==> src/rtl/exec_ctrl_if.sv <==
// Bundle of the instruction, memory, ALU and result signals of exec_ctrl.
// The slave modport is the controller's view; master is the surrounding system.
interface exec_ctrl_if;
    logic        instr_valid;
    logic        instr_ready;
    logic [2:0]  opcode;
    logic [1:0]  alusrc;
    logic        branch;
    logic [15:0] ra;
    logic [15:0] rb;
    logic [15:0] imm;

    logic        mem_req;
    logic [15:0] mem_addr;
    logic        mem_ack;
    logic [15:0] mem_rdata;

    logic [2:0]  alu_op;
    logic [1:0]  alu_src;
    logic        alu_branch;
    logic [15:0] alu_a;
    logic [15:0] alu_b;
    logic [15:0] alu_imm;
    logic [15:0] alu_sp;
    logic [15:0] alu_loadval;
    logic [15:0] alu_out;
    logic        alu_branching;

    logic        res_valid;
    logic        res_ready;
    logic [15:0] res_data;
    logic        take_branch;
    logic        err;
    logic [15:0] sp;

    modport slave (
        input  instr_valid, opcode, alusrc, branch, ra, rb, imm,
        input  mem_ack, mem_rdata, alu_out, alu_branching, res_ready,
        output instr_ready, mem_req, mem_addr,
        output alu_op, alu_src, alu_branch, alu_a, alu_b, alu_imm, alu_sp, alu_loadval,
        output res_valid, res_data, take_branch, err, sp
    );

    modport master (
        output instr_valid, opcode, alusrc, branch, ra, rb, imm,
        output mem_ack, mem_rdata, alu_out, alu_branching, res_ready,
        input  instr_ready, mem_req, mem_addr,
        input  alu_op, alu_src, alu_branch, alu_a, alu_b, alu_imm, alu_sp, alu_loadval,
        input  res_valid, res_data, take_branch, err, sp
    );
endinterface

==> src/rtl/exec_ctrl.sv <==
// Execute-stage controller: accepts one instruction, optionally fetches a load
// operand from memory, runs a single ALU cycle and holds the result until taken.
module exec_ctrl #(
    parameter logic [15:0] SP_INIT     = 16'h0000,
    parameter logic [15:0] SP_MAX      = 16'h00FF,
    parameter logic [7:0]  MEM_TIMEOUT = 8'd16
) (
    input  logic       clk_i,
    input  logic       rst_i,
    exec_ctrl_if.slave bus_io
);
    typedef enum logic [1:0] {
        S_IDLE = 2'd0,
        S_LOAD = 2'd1,
        S_EXEC = 2'd2,
        S_DONE = 2'd3
    } state_e;

    state_e      state_q, state_d;
    logic [2:0]  op_q;
    logic [1:0]  src_q;
    logic        br_q;
    logic [15:0] ra_q, rb_q, imm_q;
    logic [15:0] load_q;
    logic [7:0]  tmo_q;
    logic [15:0] sp_q;
    logic [15:0] res_data_q;
    logic        take_q;
    logic        err_q;
    logic [15:0] mem_addr_q;
    logic [15:0] alu_a_q, alu_b_q, alu_imm_q, alu_sp_q, alu_loadval_q;
    logic        accept_s;
    logic        load_expire_s;

    assign accept_s      = (state_q == S_IDLE) && bus_io.instr_valid;
    assign load_expire_s = ((tmo_q + 8'd1) >= MEM_TIMEOUT);

    // State register
    always_ff @(posedge clk_i) begin
        if (rst_i) begin
            state_q <= S_IDLE;
        end else begin
            state_q <= state_d;
        end
    end

    // Next-state logic; an ACK arriving on the expiring cycle still wins
    always_comb begin
        state_d = state_q;
        case (state_q)
            S_IDLE: begin
                if (bus_io.instr_valid) begin
                    state_d = (bus_io.opcode == 3'd5) ? S_LOAD : S_EXEC;
                end else begin
                    state_d = S_IDLE;
                end
            end
            S_LOAD: begin
                if (bus_io.mem_ack) begin
                    state_d = S_EXEC;
                end else if (load_expire_s) begin
                    state_d = S_DONE;
                end else begin
                    state_d = S_LOAD;
                end
            end
            S_EXEC:  state_d = S_DONE;
            S_DONE: begin
                if (bus_io.res_ready) begin
                    state_d = S_IDLE;
                end else begin
                    state_d = S_DONE;
                end
            end
            default: state_d = S_IDLE;
        endcase
    end

    // Output decode; ALU control idles at pass-through outside EXEC
    always_comb begin
        bus_io.instr_ready = 1'b0;
        bus_io.mem_req     = 1'b0;
        bus_io.res_valid   = 1'b0;
        bus_io.alu_op      = 3'd7;
        bus_io.alu_src     = 2'd0;
        bus_io.alu_branch  = 1'b0;
        case (state_q)
            S_IDLE: bus_io.instr_ready = 1'b1;
            S_LOAD: bus_io.mem_req     = 1'b1;
            S_EXEC: begin
                bus_io.alu_op     = op_q;
                bus_io.alu_src    = src_q;
                bus_io.alu_branch = br_q;
            end
            S_DONE: bus_io.res_valid = 1'b1;
            default: bus_io.instr_ready = 1'b0;
        endcase
    end

    // Datapath registers: instruction latch, load fetch, ALU operand snapshot, results
    always_ff @(posedge clk_i) begin
        if (rst_i) begin
            op_q          <= 3'd0;
            src_q         <= 2'd0;
            br_q          <= 1'b0;
            ra_q          <= 16'h0000;
            rb_q          <= 16'h0000;
            imm_q         <= 16'h0000;
            load_q        <= 16'h0000;
            tmo_q         <= 8'd0;
            sp_q          <= SP_INIT;
            res_data_q    <= 16'h0000;
            take_q        <= 1'b0;
            err_q         <= 1'b0;
            mem_addr_q    <= 16'h0000;
            alu_a_q       <= 16'h0000;
            alu_b_q       <= 16'h0000;
            alu_imm_q     <= 16'h0000;
            alu_sp_q      <= 16'h0000;
            alu_loadval_q <= 16'h0000;
        end else begin
            if (accept_s) begin
                op_q  <= bus_io.opcode;
                src_q <= bus_io.alusrc;
                br_q  <= bus_io.branch;
                ra_q  <= bus_io.ra;
                rb_q  <= bus_io.rb;
                imm_q <= bus_io.imm;
                err_q <= 1'b0;
                tmo_q <= 8'd0;
                if (bus_io.opcode == 3'd5) begin
                    mem_addr_q <= bus_io.ra;
                end
            end
            if (state_q == S_LOAD) begin
                if (bus_io.mem_ack) begin
                    load_q <= bus_io.mem_rdata;
                end else begin
                    tmo_q <= tmo_q + 8'd1;
                    if (load_expire_s) begin
                        err_q      <= 1'b1;
                        res_data_q <= 16'hFFFF;
                        take_q     <= 1'b0;
                    end
                end
            end
            // Operands are snapshotted on EXEC entry so they hold afterwards
            if (state_d == S_EXEC) begin
                alu_a_q       <= (state_q == S_IDLE) ? bus_io.ra  : ra_q;
                alu_b_q       <= (state_q == S_IDLE) ? bus_io.rb  : rb_q;
                alu_imm_q     <= (state_q == S_IDLE) ? bus_io.imm : imm_q;
                alu_sp_q      <= sp_q;
                alu_loadval_q <= (state_q == S_LOAD) ? bus_io.mem_rdata : load_q;
            end
            if (state_q == S_EXEC) begin
                if ((op_q == 3'd6) && (sp_q == SP_MAX)) begin
                    err_q      <= 1'b1;
                    res_data_q <= sp_q;
                    take_q     <= 1'b0;
                end else begin
                    res_data_q <= bus_io.alu_out;
                    take_q     <= bus_io.alu_branching;
                    if (op_q == 3'd6) begin
                        sp_q <= bus_io.alu_out;
                    end
                end
            end
        end
    end

    assign bus_io.mem_addr    = mem_addr_q;
    assign bus_io.alu_a       = alu_a_q;
    assign bus_io.alu_b       = alu_b_q;
    assign bus_io.alu_imm     = alu_imm_q;
    assign bus_io.alu_sp      = alu_sp_q;
    assign bus_io.alu_loadval = alu_loadval_q;
    assign bus_io.res_data    = res_data_q;
    assign bus_io.take_branch = take_q;
    assign bus_io.err         = err_q;
    assign bus_io.sp          = sp_q;
endmodule

==> src/flat_wrapper.sv <==
// flat-port wrapper written by rule: the top's interface ports become plain ports
module exec_ctrl_flat 
#(
    parameter logic [15:0] SP_INIT     = 16'h0000,
    parameter logic [15:0] SP_MAX      = 16'h00FF,
    parameter logic [7:0]  MEM_TIMEOUT = 8'd16
)
  (clk_i, rst_i, bus_io_instr_valid, bus_io_opcode, bus_io_alusrc, bus_io_branch, bus_io_ra, bus_io_rb, bus_io_imm, bus_io_mem_ack, bus_io_mem_rdata, bus_io_alu_out, bus_io_alu_branching, bus_io_res_ready, bus_io_instr_ready, bus_io_mem_req, bus_io_mem_addr, bus_io_alu_op, bus_io_alu_src, bus_io_alu_branch, bus_io_alu_a, bus_io_alu_b, bus_io_alu_imm, bus_io_alu_sp, bus_io_alu_loadval, bus_io_res_valid, bus_io_res_data, bus_io_take_branch, bus_io_err, bus_io_sp);
  exec_ctrl_if bus_io_i ();
  input  logic clk_i;
  input  logic rst_i;
  input wire logic [$bits(bus_io_i.instr_valid)-1:0] bus_io_instr_valid;
  input wire logic [$bits(bus_io_i.opcode)-1:0] bus_io_opcode;
  input wire logic [$bits(bus_io_i.alusrc)-1:0] bus_io_alusrc;
  input wire logic [$bits(bus_io_i.branch)-1:0] bus_io_branch;
  input wire logic [$bits(bus_io_i.ra)-1:0] bus_io_ra;
  input wire logic [$bits(bus_io_i.rb)-1:0] bus_io_rb;
  input wire logic [$bits(bus_io_i.imm)-1:0] bus_io_imm;
  input wire logic [$bits(bus_io_i.mem_ack)-1:0] bus_io_mem_ack;
  input wire logic [$bits(bus_io_i.mem_rdata)-1:0] bus_io_mem_rdata;
  input wire logic [$bits(bus_io_i.alu_out)-1:0] bus_io_alu_out;
  input wire logic [$bits(bus_io_i.alu_branching)-1:0] bus_io_alu_branching;
  input wire logic [$bits(bus_io_i.res_ready)-1:0] bus_io_res_ready;
  output wire logic [$bits(bus_io_i.instr_ready)-1:0] bus_io_instr_ready;
  output wire logic [$bits(bus_io_i.mem_req)-1:0] bus_io_mem_req;
  output wire logic [$bits(bus_io_i.mem_addr)-1:0] bus_io_mem_addr;
  output wire logic [$bits(bus_io_i.alu_op)-1:0] bus_io_alu_op;
  output wire logic [$bits(bus_io_i.alu_src)-1:0] bus_io_alu_src;
  output wire logic [$bits(bus_io_i.alu_branch)-1:0] bus_io_alu_branch;
  output wire logic [$bits(bus_io_i.alu_a)-1:0] bus_io_alu_a;
  output wire logic [$bits(bus_io_i.alu_b)-1:0] bus_io_alu_b;
  output wire logic [$bits(bus_io_i.alu_imm)-1:0] bus_io_alu_imm;
  output wire logic [$bits(bus_io_i.alu_sp)-1:0] bus_io_alu_sp;
  output wire logic [$bits(bus_io_i.alu_loadval)-1:0] bus_io_alu_loadval;
  output wire logic [$bits(bus_io_i.res_valid)-1:0] bus_io_res_valid;
  output wire logic [$bits(bus_io_i.res_data)-1:0] bus_io_res_data;
  output wire logic [$bits(bus_io_i.take_branch)-1:0] bus_io_take_branch;
  output wire logic [$bits(bus_io_i.err)-1:0] bus_io_err;
  output wire logic [$bits(bus_io_i.sp)-1:0] bus_io_sp;
  assign bus_io_i.instr_valid = bus_io_instr_valid;
  assign bus_io_i.opcode = bus_io_opcode;
  assign bus_io_i.alusrc = bus_io_alusrc;
  assign bus_io_i.branch = bus_io_branch;
  assign bus_io_i.ra = bus_io_ra;
  assign bus_io_i.rb = bus_io_rb;
  assign bus_io_i.imm = bus_io_imm;
  assign bus_io_i.mem_ack = bus_io_mem_ack;
  assign bus_io_i.mem_rdata = bus_io_mem_rdata;
  assign bus_io_i.alu_out = bus_io_alu_out;
  assign bus_io_i.alu_branching = bus_io_alu_branching;
  assign bus_io_i.res_ready = bus_io_res_ready;
  assign bus_io_instr_ready = bus_io_i.instr_ready;
  assign bus_io_mem_req = bus_io_i.mem_req;
  assign bus_io_mem_addr = bus_io_i.mem_addr;
  assign bus_io_alu_op = bus_io_i.alu_op;
  assign bus_io_alu_src = bus_io_i.alu_src;
  assign bus_io_alu_branch = bus_io_i.alu_branch;
  assign bus_io_alu_a = bus_io_i.alu_a;
  assign bus_io_alu_b = bus_io_i.alu_b;
  assign bus_io_alu_imm = bus_io_i.alu_imm;
  assign bus_io_alu_sp = bus_io_i.alu_sp;
  assign bus_io_alu_loadval = bus_io_i.alu_loadval;
  assign bus_io_res_valid = bus_io_i.res_valid;
  assign bus_io_res_data = bus_io_i.res_data;
  assign bus_io_take_branch = bus_io_i.take_branch;
  assign bus_io_err = bus_io_i.err;
  assign bus_io_sp = bus_io_i.sp;
  exec_ctrl #(.SP_INIT(SP_INIT), .SP_MAX(SP_MAX), .MEM_TIMEOUT(MEM_TIMEOUT)) u_core (.clk_i(clk_i), .rst_i(rst_i), .bus_io(bus_io_i));
endmodule
==> config.mk <==
export PLATFORM = ihp-sg13g2
export DESIGN_NAME = exec_ctrl_flat
export DESIGN_NICKNAME = d
export VERILOG_FILES = /design/src/rtl/exec_ctrl_if.sv /design/src/rtl/exec_ctrl.sv /design/src/flat_wrapper.sv
export SDC_FILE = /design/constraint.sdc
export NUM_CORES = 1
export LEC_CHECK = 0
export BUFFER_PORTS_ARGS = -buffer_cell sg13g2_buf_2
export CAP_MARGIN = 5
export CORE_MARGIN = 25
export CORE_UTILIZATION = 45
export CTS_CLUSTER_SIZE = 7
export DETAILED_ROUTE_END_ITERATION = 12
export PLACE_DENSITY = 0.76
export SLEW_MARGIN = 10
export SYNTH_ARGS = -nofsm -noshare
export SYNTH_HDL_FRONTEND = slang
export SYNTH_SLANG_ARGS = --single-unit
==> constraint.sdc <==
create_clock -name clk_i -period 1.1 [get_ports clk_i]
set_input_delay 0.11 -clock clk_i [delete_from_list [all_inputs] [get_ports clk_i]]
set_output_delay 0.11 -clock clk_i [all_outputs]
set_load 0.03 [all_outputs]
Yosys cells after proc, flatten, opt, wreduce, memory -nomap -nowiden

Cells that the tools add are included.

Bits in registers: 210
Input port bits: 92
Output and inout port bits: 139
Word-level logic and storage cells: 74

$add $sub $neg: 1
Order comparisons: 1
Equality and inequality tests: 8
Multiplexer cells: 35
Bitwise operators: 1
Reductions and logical operators: 9

Operator list:

| cell                                                                                | count |
|---|---|
| 16-bit two-way mux                                                                  | 9 |
| 8-bit two-way mux                                                                   | 3 |
| 16-bit by 8-bit == test with 1-bit output, second input constant                    | 1 |
| 1-bit two-way mux                                                                   | 15 |
| 2-bit two-way mux                                                                   | 6 |
| 8-bit by 1-bit adder with 8-bit output, second input constant                       | 1 |
| 8-bit by 5-bit greater-or-equal comparator with 1-bit output, second input constant | 1 |
| 2-bit case mux with 4 select lines                                                  | 1 |
| 2-bit == test, second input constant                                                | 3 |
| 3-bit == test, second input constant                                                | 2 |
| 3-bit AND reduction                                                                 | 2 |
| 2-bit AND reduction                                                                 | 2 |
| 2-bit nonzero test                                                                  | 2 |
| 3-bit two-way mux                                                                   | 1 |
| 2-bit by 1-bit == test with 1-bit output, second input constant                     | 1 |
| 1-bit logical AND                                                                   | 2 |
| 2-bit zero test                                                                     | 1 |
| 2-bit by 1-bit inequality test with 1-bit output, second input constant             | 1 |
| 1-bit NOT                                                                           | 1 |

Depth between registers and ports, before layout

Gate-level depths: netlist of the first run.

Depth in word-level cells: 8
Gate-level depth with buffers: 9
Mapped depth without buffers: 5

Least setup slack after synthesis of the first run

Ideal clock, no wire load.

Path type: register to register
Start point: register u_core.sp_q[4] (netlist: u_core.bus_io.sp[4])
End point: register u_core.sp_q[4] (netlist: u_core.bus_io.sp[4])
Arrival: 1.050 ns
Slack: -0.073 ns
Cell stages (with the launch flop): 7
Path buffers: 2
Clock period less this slack: 1.173 ns
Cell sequence: dfrbpq_1 -> nand4_1 -> nor4_2 -> a21oi_2 -> buf_8 -> buf_8 -> mux2_2

Word-level cells in the longest chain between the ends: 4

Ends and longest elaborated chain:

| what                                      | line             | RTL |
|---|---|---|
| start, declared                           | exec_ctrl.sv:26  | `logic [15:0] sp_q;` |
| start signal, assigned                    | exec_ctrl.sv:164 | `sp_q <= bus_io.alu_out;` |
| 16-bit by 8-bit == test with 1-bit output | exec_ctrl.sv:156 | `if ((op_q == 3'd6) && (sp_q == SP_MAX)) begin` |
| 1-bit logical AND                         | exec_ctrl.sv:156 |  |
| 1-bit NOT (no source line)                | --               |  |
| 3-bit AND reduction (no source line)      | --               |  |

Every way passes these cells.
A chain may end at the register's enable or synchronous reset.

Worst setup path after layout of the first run

Start point: register u_core.state_q[1]
End point: register u_core.alu_imm_q[11] (netlist: u_core.bus_io.alu_imm[11])

Word-level cells in the longest chain between the ends: 3
Elaborated cells on any way between the ends: 7

Ends and longest elaborated chain:

| what                                  | line             | RTL |
|---|---|---|
| start, declared                       | exec_ctrl.sv:19  | `state_e state_q, state_d;` |
| start signal, assigned                | exec_ctrl.sv:43  | `state_q <= state_d;` |
| 2-bit == test (tied with other cells) | exec_ctrl.sv:50  | `case (state_q)` |
| 2-bit case mux with 4 select lines    | exec_ctrl.sv:50  |  |
| 2-bit == test                         | exec_ctrl.sv:148 | `if (state_d == S_EXEC) begin` |
| end signal, assigned                  | exec_ctrl.sv:151 | `alu_imm_q <= (state_q == S_IDLE) ? bus_io.imm : imm_q;` |
| end, declared                         | exec_ctrl.sv:31  | `logic [15:0] alu_a_q, alu_b_q, alu_imm_q, alu_sp_q, alu_loadval_q;` |

Parallel ways exist; a longest one is shown, timed or not.

==> impl_metrics.toml, run 1 <==
[clock_network]
path_clk_slew_ns = 0.03
cts_buffers = 39
root_buffer = "buf_8"
clk_latency_ns = 0.29
cts_tree = "done"
clk_path_buf_depth = 3
cts_sinks = 210
cts_htree_levels = 3

[power]
switching_share_pct = 20.6
p_clk_share_pct = 32.8
p_leak_nw = 1050
power_frac_seq_pct = 50.8
peakVddDrop_v = 0.0198
power.density_mw_per_mm2 = 797
combinationalPowerShare_pct = 16.4
net-switching-power_w = 0.00458
p_int_w = 0.0177

[drt]
metal4_length_um = 1850
wl_um = 49500
drc_errors = 0
num_vias = 10100
wl_per_cell_um = 27.7
dr.first_iter.drc_count = 664
metal3_length_um = 20700
metal2_length_um = 26900
first_pass_iters = 4
viasPerCell = 5.66
antenna_left = 0

[worst_setup_path]
criticalPathCategory = "flop to flop"
rr_worst_depth = 8
crit_fanout = 7
r2r_slack_ns = -0.09
r2r-end = "u_core.bus_io.alu_imm[11]"
start_kind = "flop"
cp.required_ns = 1.27
cp-end-kind = "flop"
reg2reg_from = "u_core.state_q[1]"
arrival_ns = 1.36

[synthesis]
synth.avg_cell_area_um2 = 17.2
ys_top_cells_by_area = "dfrbpq_1 55%, nor3_1 6.6%, nand2_1 6.3%"
synthDistinctLibCells = 38
synthCells = 1090
synth_top_cell_by_area = "dfrbpq_1"
synth_top_area_share_pct = 54.9
synth_area_mm2 = 0.0187
ys_seq_area_share_pct = 54.9
ys_seq_elements = 210
ys.flop_type = "dfrbpq_1"
ys_warn_count = 1

[place]
place_inst = 1645
io_buffer_count = 230
routabilityCongestion = 0.555
post-dp-hpwl_um = 36700

[global_route]
grt_max_degree = 9
antenna_found_initial = 0
overflow = 0
grt_use_total_pct = 9.49
grt_pass1_vias = 10100
grt_pass1_wl_um = 71800

[sta]
drv_fanout = 0
min_period_over_period_pct = 108
setup_ws_ns = -0.0901
timing_hold_violations_final = 0
worstMarginPinSlew_ns = 0.217
setup_tns_ns = -1.34
layout_min_cycle_time_ns = 1.19
max_freq_mhz = 840
skew_ns = 0.00870
slew_viol_final = 0
setup_viol = 57
rsz0062_at_grt = "true"
slew_headroom_pct = 91.3
hold_ws_ns = 0.0182

[die]
initial_core_util_pct = 46.0
dieArea_mm2 = 0.0645
pin_count = 231
core-area_mm2 = 0.0408
rows = 53
die_w_um = 254
nWellTaps = 0
die-height_um = 254

[worst_hold_path]
hold_path.startpoint = "bus_io_imm[13]"
holdPathEnd = "u_core.imm_q[13]"
hold_depth = 3
min_path_type = "input port to flop"

[run_status]
status = "finished with violations"
violations = "negative setup slack"

[final_layout]
insertedDiodeCount = 0
nets = 1874
fin_util_pct = 68.6
area_delta_synth_final_pct = 49.3
fillers = 1830
instances_no_fill = 1788
drive_above_1_share_pct = 26.3
final_cell_mix = "263 x buf_2, 210 x tiehi, 201 x dfrbpq_1"
final_common_cell = "buf_2"

[job]
cap_violations = 0
==> state kept, by name, indices dropped and copies added, names as in the netlist <==
register,count
u_core.br_q,1
u_core.bus_io.alu_a,16
u_core.bus_io.alu_b,16
u_core.bus_io.alu_imm,16
u_core.bus_io.alu_loadval,16
u_core.bus_io.alu_sp,16
u_core.bus_io.err,1
u_core.bus_io.mem_addr,16
u_core.bus_io.res_data,16
u_core.bus_io.sp,16
u_core.bus_io.take_branch,1
u_core.imm_q,16
u_core.load_q,16
u_core.op_q,3
u_core.ra_q,16
u_core.rb_q,16
u_core.src_q,2
u_core.state_q,2
u_core.tmo_q,8
==> cell usage after synthesis, types with 2 or more instances <==
cell and count:
nor2b_1 33, nor2_1 24, buf_2 44, dfrbpq_1 210, and2_1 68, nand4_1 4
a221oi_1 73, nand3b_1 6, nor3_2 2, nor4_2 2, buf_1 43, or2_1 5
nand2_1 163, a21o_1 9, nor2_2 2, inv_1 15, a21oi_1 116, buf_4 16
or4_1 3, nor4_1 11, nand3_1 22, a21oi_2 2, buf_8 5, nor3_1 137
mux2_2 15, and4_1 2, nand2b_1 27, mux2_1 4, o21ai_1 18
==> routing by layer <==
metal   up-vias  part of all wire (%)  GRT usage (%)
Metal5        -                     0              0
Metal4        0                   3.7          0.267
Metal3      280                    42           14.5
Metal2     4647                    54           24.2
Metal1     5190                     -              -
==> stage by stage <==
stage               cell area (µm²)  power [W]  setup slack, ns
floorplan                     20300     0.0131         0.000820
global placement              23700     0.0143          -0.0868
detailed placement            23700     0.0144           -0.160
CTS                           26900     0.0220          -0.0406
global route                  28000     0.0229           -0.153
finish                        28000     0.0223          -0.0901
==> how the worst max path moves through the flow <==
stage | start | to | slack, ns
floorplan | u_core.bus_io.sp[11] | u_core.bus_io.sp[4] | 0.0008
global placement | u_core.state_q[1] | u_core.bus_io.alu_loadval[10] | -0.09
detailed placement | u_core.state_q[1] | u_core.bus_io.alu_a[9] | -0.16
CTS | u_core.state_q[1] | u_core.bus_io.alu_a[1] | -0.04
global route | u_core.state_q[1] | u_core.bus_io.alu_imm[11] | -0.15
finish | u_core.state_q[1] | u_core.bus_io.alu_imm[11] | -0.09
==> worst max-delay path, stage by stage (launching register included) <==
cell	delay, ns
dfrbpq_2	0.18
or2_1	0.14
inv_4	0.05
nand3_1	0.13
buf_8	0.14
buf_16	0.09
buf_16	0.07
a221oi_1	0.18
nor3_1	0.08
==> timing repair <==
item,in CTS,in global routing
cloned,0,0
hold buffers,48,9
endpoints found under the setup margin,146,206
pin swaps,30,50
resized for setup,73,96
setup buffers,24,15
hold endpoints to repair,48,9
==> logic make-up (layout without fill, tap and decap cells) <==
kind of cell,Yosys count,in the layout,share of synthesized area (%)
AND/OR/NAND/NOR,514,514,23.8
AO/OA/AOI/OAI,219,219,13.0
flip-flops,210,210,54.9
buffers and inverters,125,614,6.20
multiplexers,19,19,1.98
XOR/XNOR,2,2,0.155
other,1,210,0.0387
==> layout make-up <==
type	instances	area (µm²)	area share [%]
repair buffers	550	6890	24.6
flip-flops and latches	210	10300	36.8
tie cells	210	1520	5.45
inverters	17	105	0.376
multi-input cells	754	7440	26.6
clock buffers	47	1710	6.10
==> power by group through the flow <==
stage | combinational, W | sequential (W) | clock, W
final | 0.00366 | 0.0113 | 0.00731
after global routing | 0.00394 | 0.0114 | 0.00762
after CTS | 0.00334 | 0.0113 | 0.00733
after detailed placement | 0.00297 | 0.0114 | 0
after global placement | 0.00292 | 0.0114 | 0
after floorplan | 0.00136 | 0.0117 | 0
No activity file was read; power rests on OpenSTA's default activity.
==> inputs of run 2 (changes only) <==
==> constraint.sdc (replaced) <==
create_clock -name clk_i -period 1.1 [get_ports clk_i]
set_input_delay 0.055 -clock clk_i [delete_from_list [all_inputs] [get_ports clk_i]]
set_output_delay 0.055 -clock clk_i [all_outputs]
set_load 0.03 [all_outputs]
==> impl_metrics.toml, run 2 (synthesized netlist as in run 1, its figures left out) <==
[run_status]
status = "finished with violations"
violations = "negative setup slack"

[drt]
metal4_length_um = 2060
drc_errors = 0
wl_um = 50700
viasPerCell = 5.71
num_vias = 10200
first_pass_iters = 5
metal3_length_um = 20800
wl_per_cell_um = 28.3
dr.first_iter.drc_count = 710
metal2_length_um = 27900
antenna_left = 0

[global_route]
overflow = 0
grt_max_degree = 9
grt_use_total_pct = 9.89
antenna_found_initial = 0
grt_pass1_wl_um = 74900
grt_pass1_vias = 10400

[sta]
setup_viol = 35
rsz0062_at_grt = "true"
worstMarginPinSlew_ns = 0.209
min_period_over_period_pct = 110
timing_hold_violations_final = 0
drv_fanout = 0
slew_viol_final = 0
setup_tns_ns = -0.847
layout_min_cycle_time_ns = 1.21
slew_headroom_pct = 91.7
skew_ns = 0.00740
setup_ws_ns = -0.109
max_freq_mhz = 827

[final_layout]
fin_util_pct = 69.4
final_common_cell = "buf_2"
drive_above_1_share_pct = 28.4
finish.instance_area_mm2 = 0.0283
insertedDiodeCount = 0
nets = 1880
fillers = 1831
area_delta_synth_final_pct = 50.9
final_cell_mix = "275 x buf_2, 210 x tiehi, 199 x dfrbpq_1"

[die]
dieArea_mm2 = 0.0645
nWellTaps = 0
rows = 53
pin_count = 231
die_w_um = 254
initial_core_util_pct = 46.0
die-height_um = 254
core-area_mm2 = 0.0408

[worst_setup_path]
cp-end-kind = "flop"
arrival_ns = 1.34
start_kind = "flop"
cp.required_ns = 1.23
criticalPathCategory = "flop to flop"
crit_fanout = 6

[clock_network]
cts_htree_levels = 3
cts_tree = "done"
cts_buffers = 39
cts_sinks = 210
clk_path_buf_depth = 3
path_clk_slew_ns = 0.02
root_buffer = "buf_8"
clk_latency_ns = 0.29

[job]
cap_violations = 0

[worst_hold_path]
min_path_type = "input port to flop"

[place]
io_buffer_count = 230
dpl_cell_area_mm2 = 0.0237
post-dp-hpwl_um = 37000
dp_slack_ns = -0.284
routabilityCongestion = 0.555

[power]
p_leak_nw = 1040
power.density_mw_per_mm2 = 789
peakVddDrop_v = 0.0217
-- run 2: changes by cell type in the layout (fill, tap and decap cells not counted), sizes merged --
cell         change
dlygate4sd3     +21
buf             -15
-- run 2: critical path, stage by stage, from the launching register on --
cell	delay, ns
dfrbpq_2	0.18
nand2b_2	0.14
buf_1	0.09
nor2_2	0.11
buf_2	0.11
buf_8	0.09
buf_2	0.11
nor3_1	0.06
nor3_1	0.16
-- run 2: worst paths after layout --
path	cells past startpoint	to	slack (ns)	start
hold / removal	3	u_core.bus_io.res_data[5]	0.03	bus_io_alu_out[5]
setup / recovery	8	u_core.bus_io.alu_loadval[0]	-0.11	u_core.state_q[1]
hold reg to reg	2	u_core.imm_q[9]	0.29	u_core.imm_q[9]
setup reg to reg	8	u_core.bus_io.alu_loadval[0]	-0.11	u_core.state_q[1]
-- run 2: power by group --
part	internal [W]	switching, W
clock network	0.00488	0.00244
registers	0.0111	0.000206
logic	0.00170	0.00197
total	0.0177	0.00461
-- run 2: what timing repair did --
| item | in CTS | in global routing |
|---|---|---|
| hold endpoints to repair | 108 | 0 |
| hold buffers | 78 | 0 |
| pin swaps | 31 | 104 |
| setup buffers | 21 | 15 |
| resized for setup | 95 | 98 |
| endpoints found under the setup margin | 132 | 194 |
-- run 2: through the flow --
stage               std cells  power [W]  hold WS (ns)
floorplan                1299     0.0131         0.161
global placement         1633     0.0143         0.235
detailed placement       1638     0.0143         0.239
CTS                      1781     0.0220       0.00375
global route             1794     0.0230        0.0189
finish                   1794     0.0223        0.0271
-- run 2: layer usage --
layer | part of all wire, % | track usage, % | up-vias
Metal5 | 0.0020 | 0 | -
Metal4 | 4.0 | 0.360 | 2
Metal1 | - | - | 5196
Metal2 | 55 | 25.6 | 4720
Metal3 | 41 | 14.8 | 331
-- run 2: area by class of cell --
type / count / area [µm²] / share of cell area, %
clock buffer: 47 / 1710 / 6.04
inverter: 17 / 103 / 0.366
multi-input combinational: 754 / 7620 / 27.0
sequential: 210 / 10300 / 36.5
tie: 210 / 1520 / 5.39
timing repair buffer: 556 / 7010 / 24.8
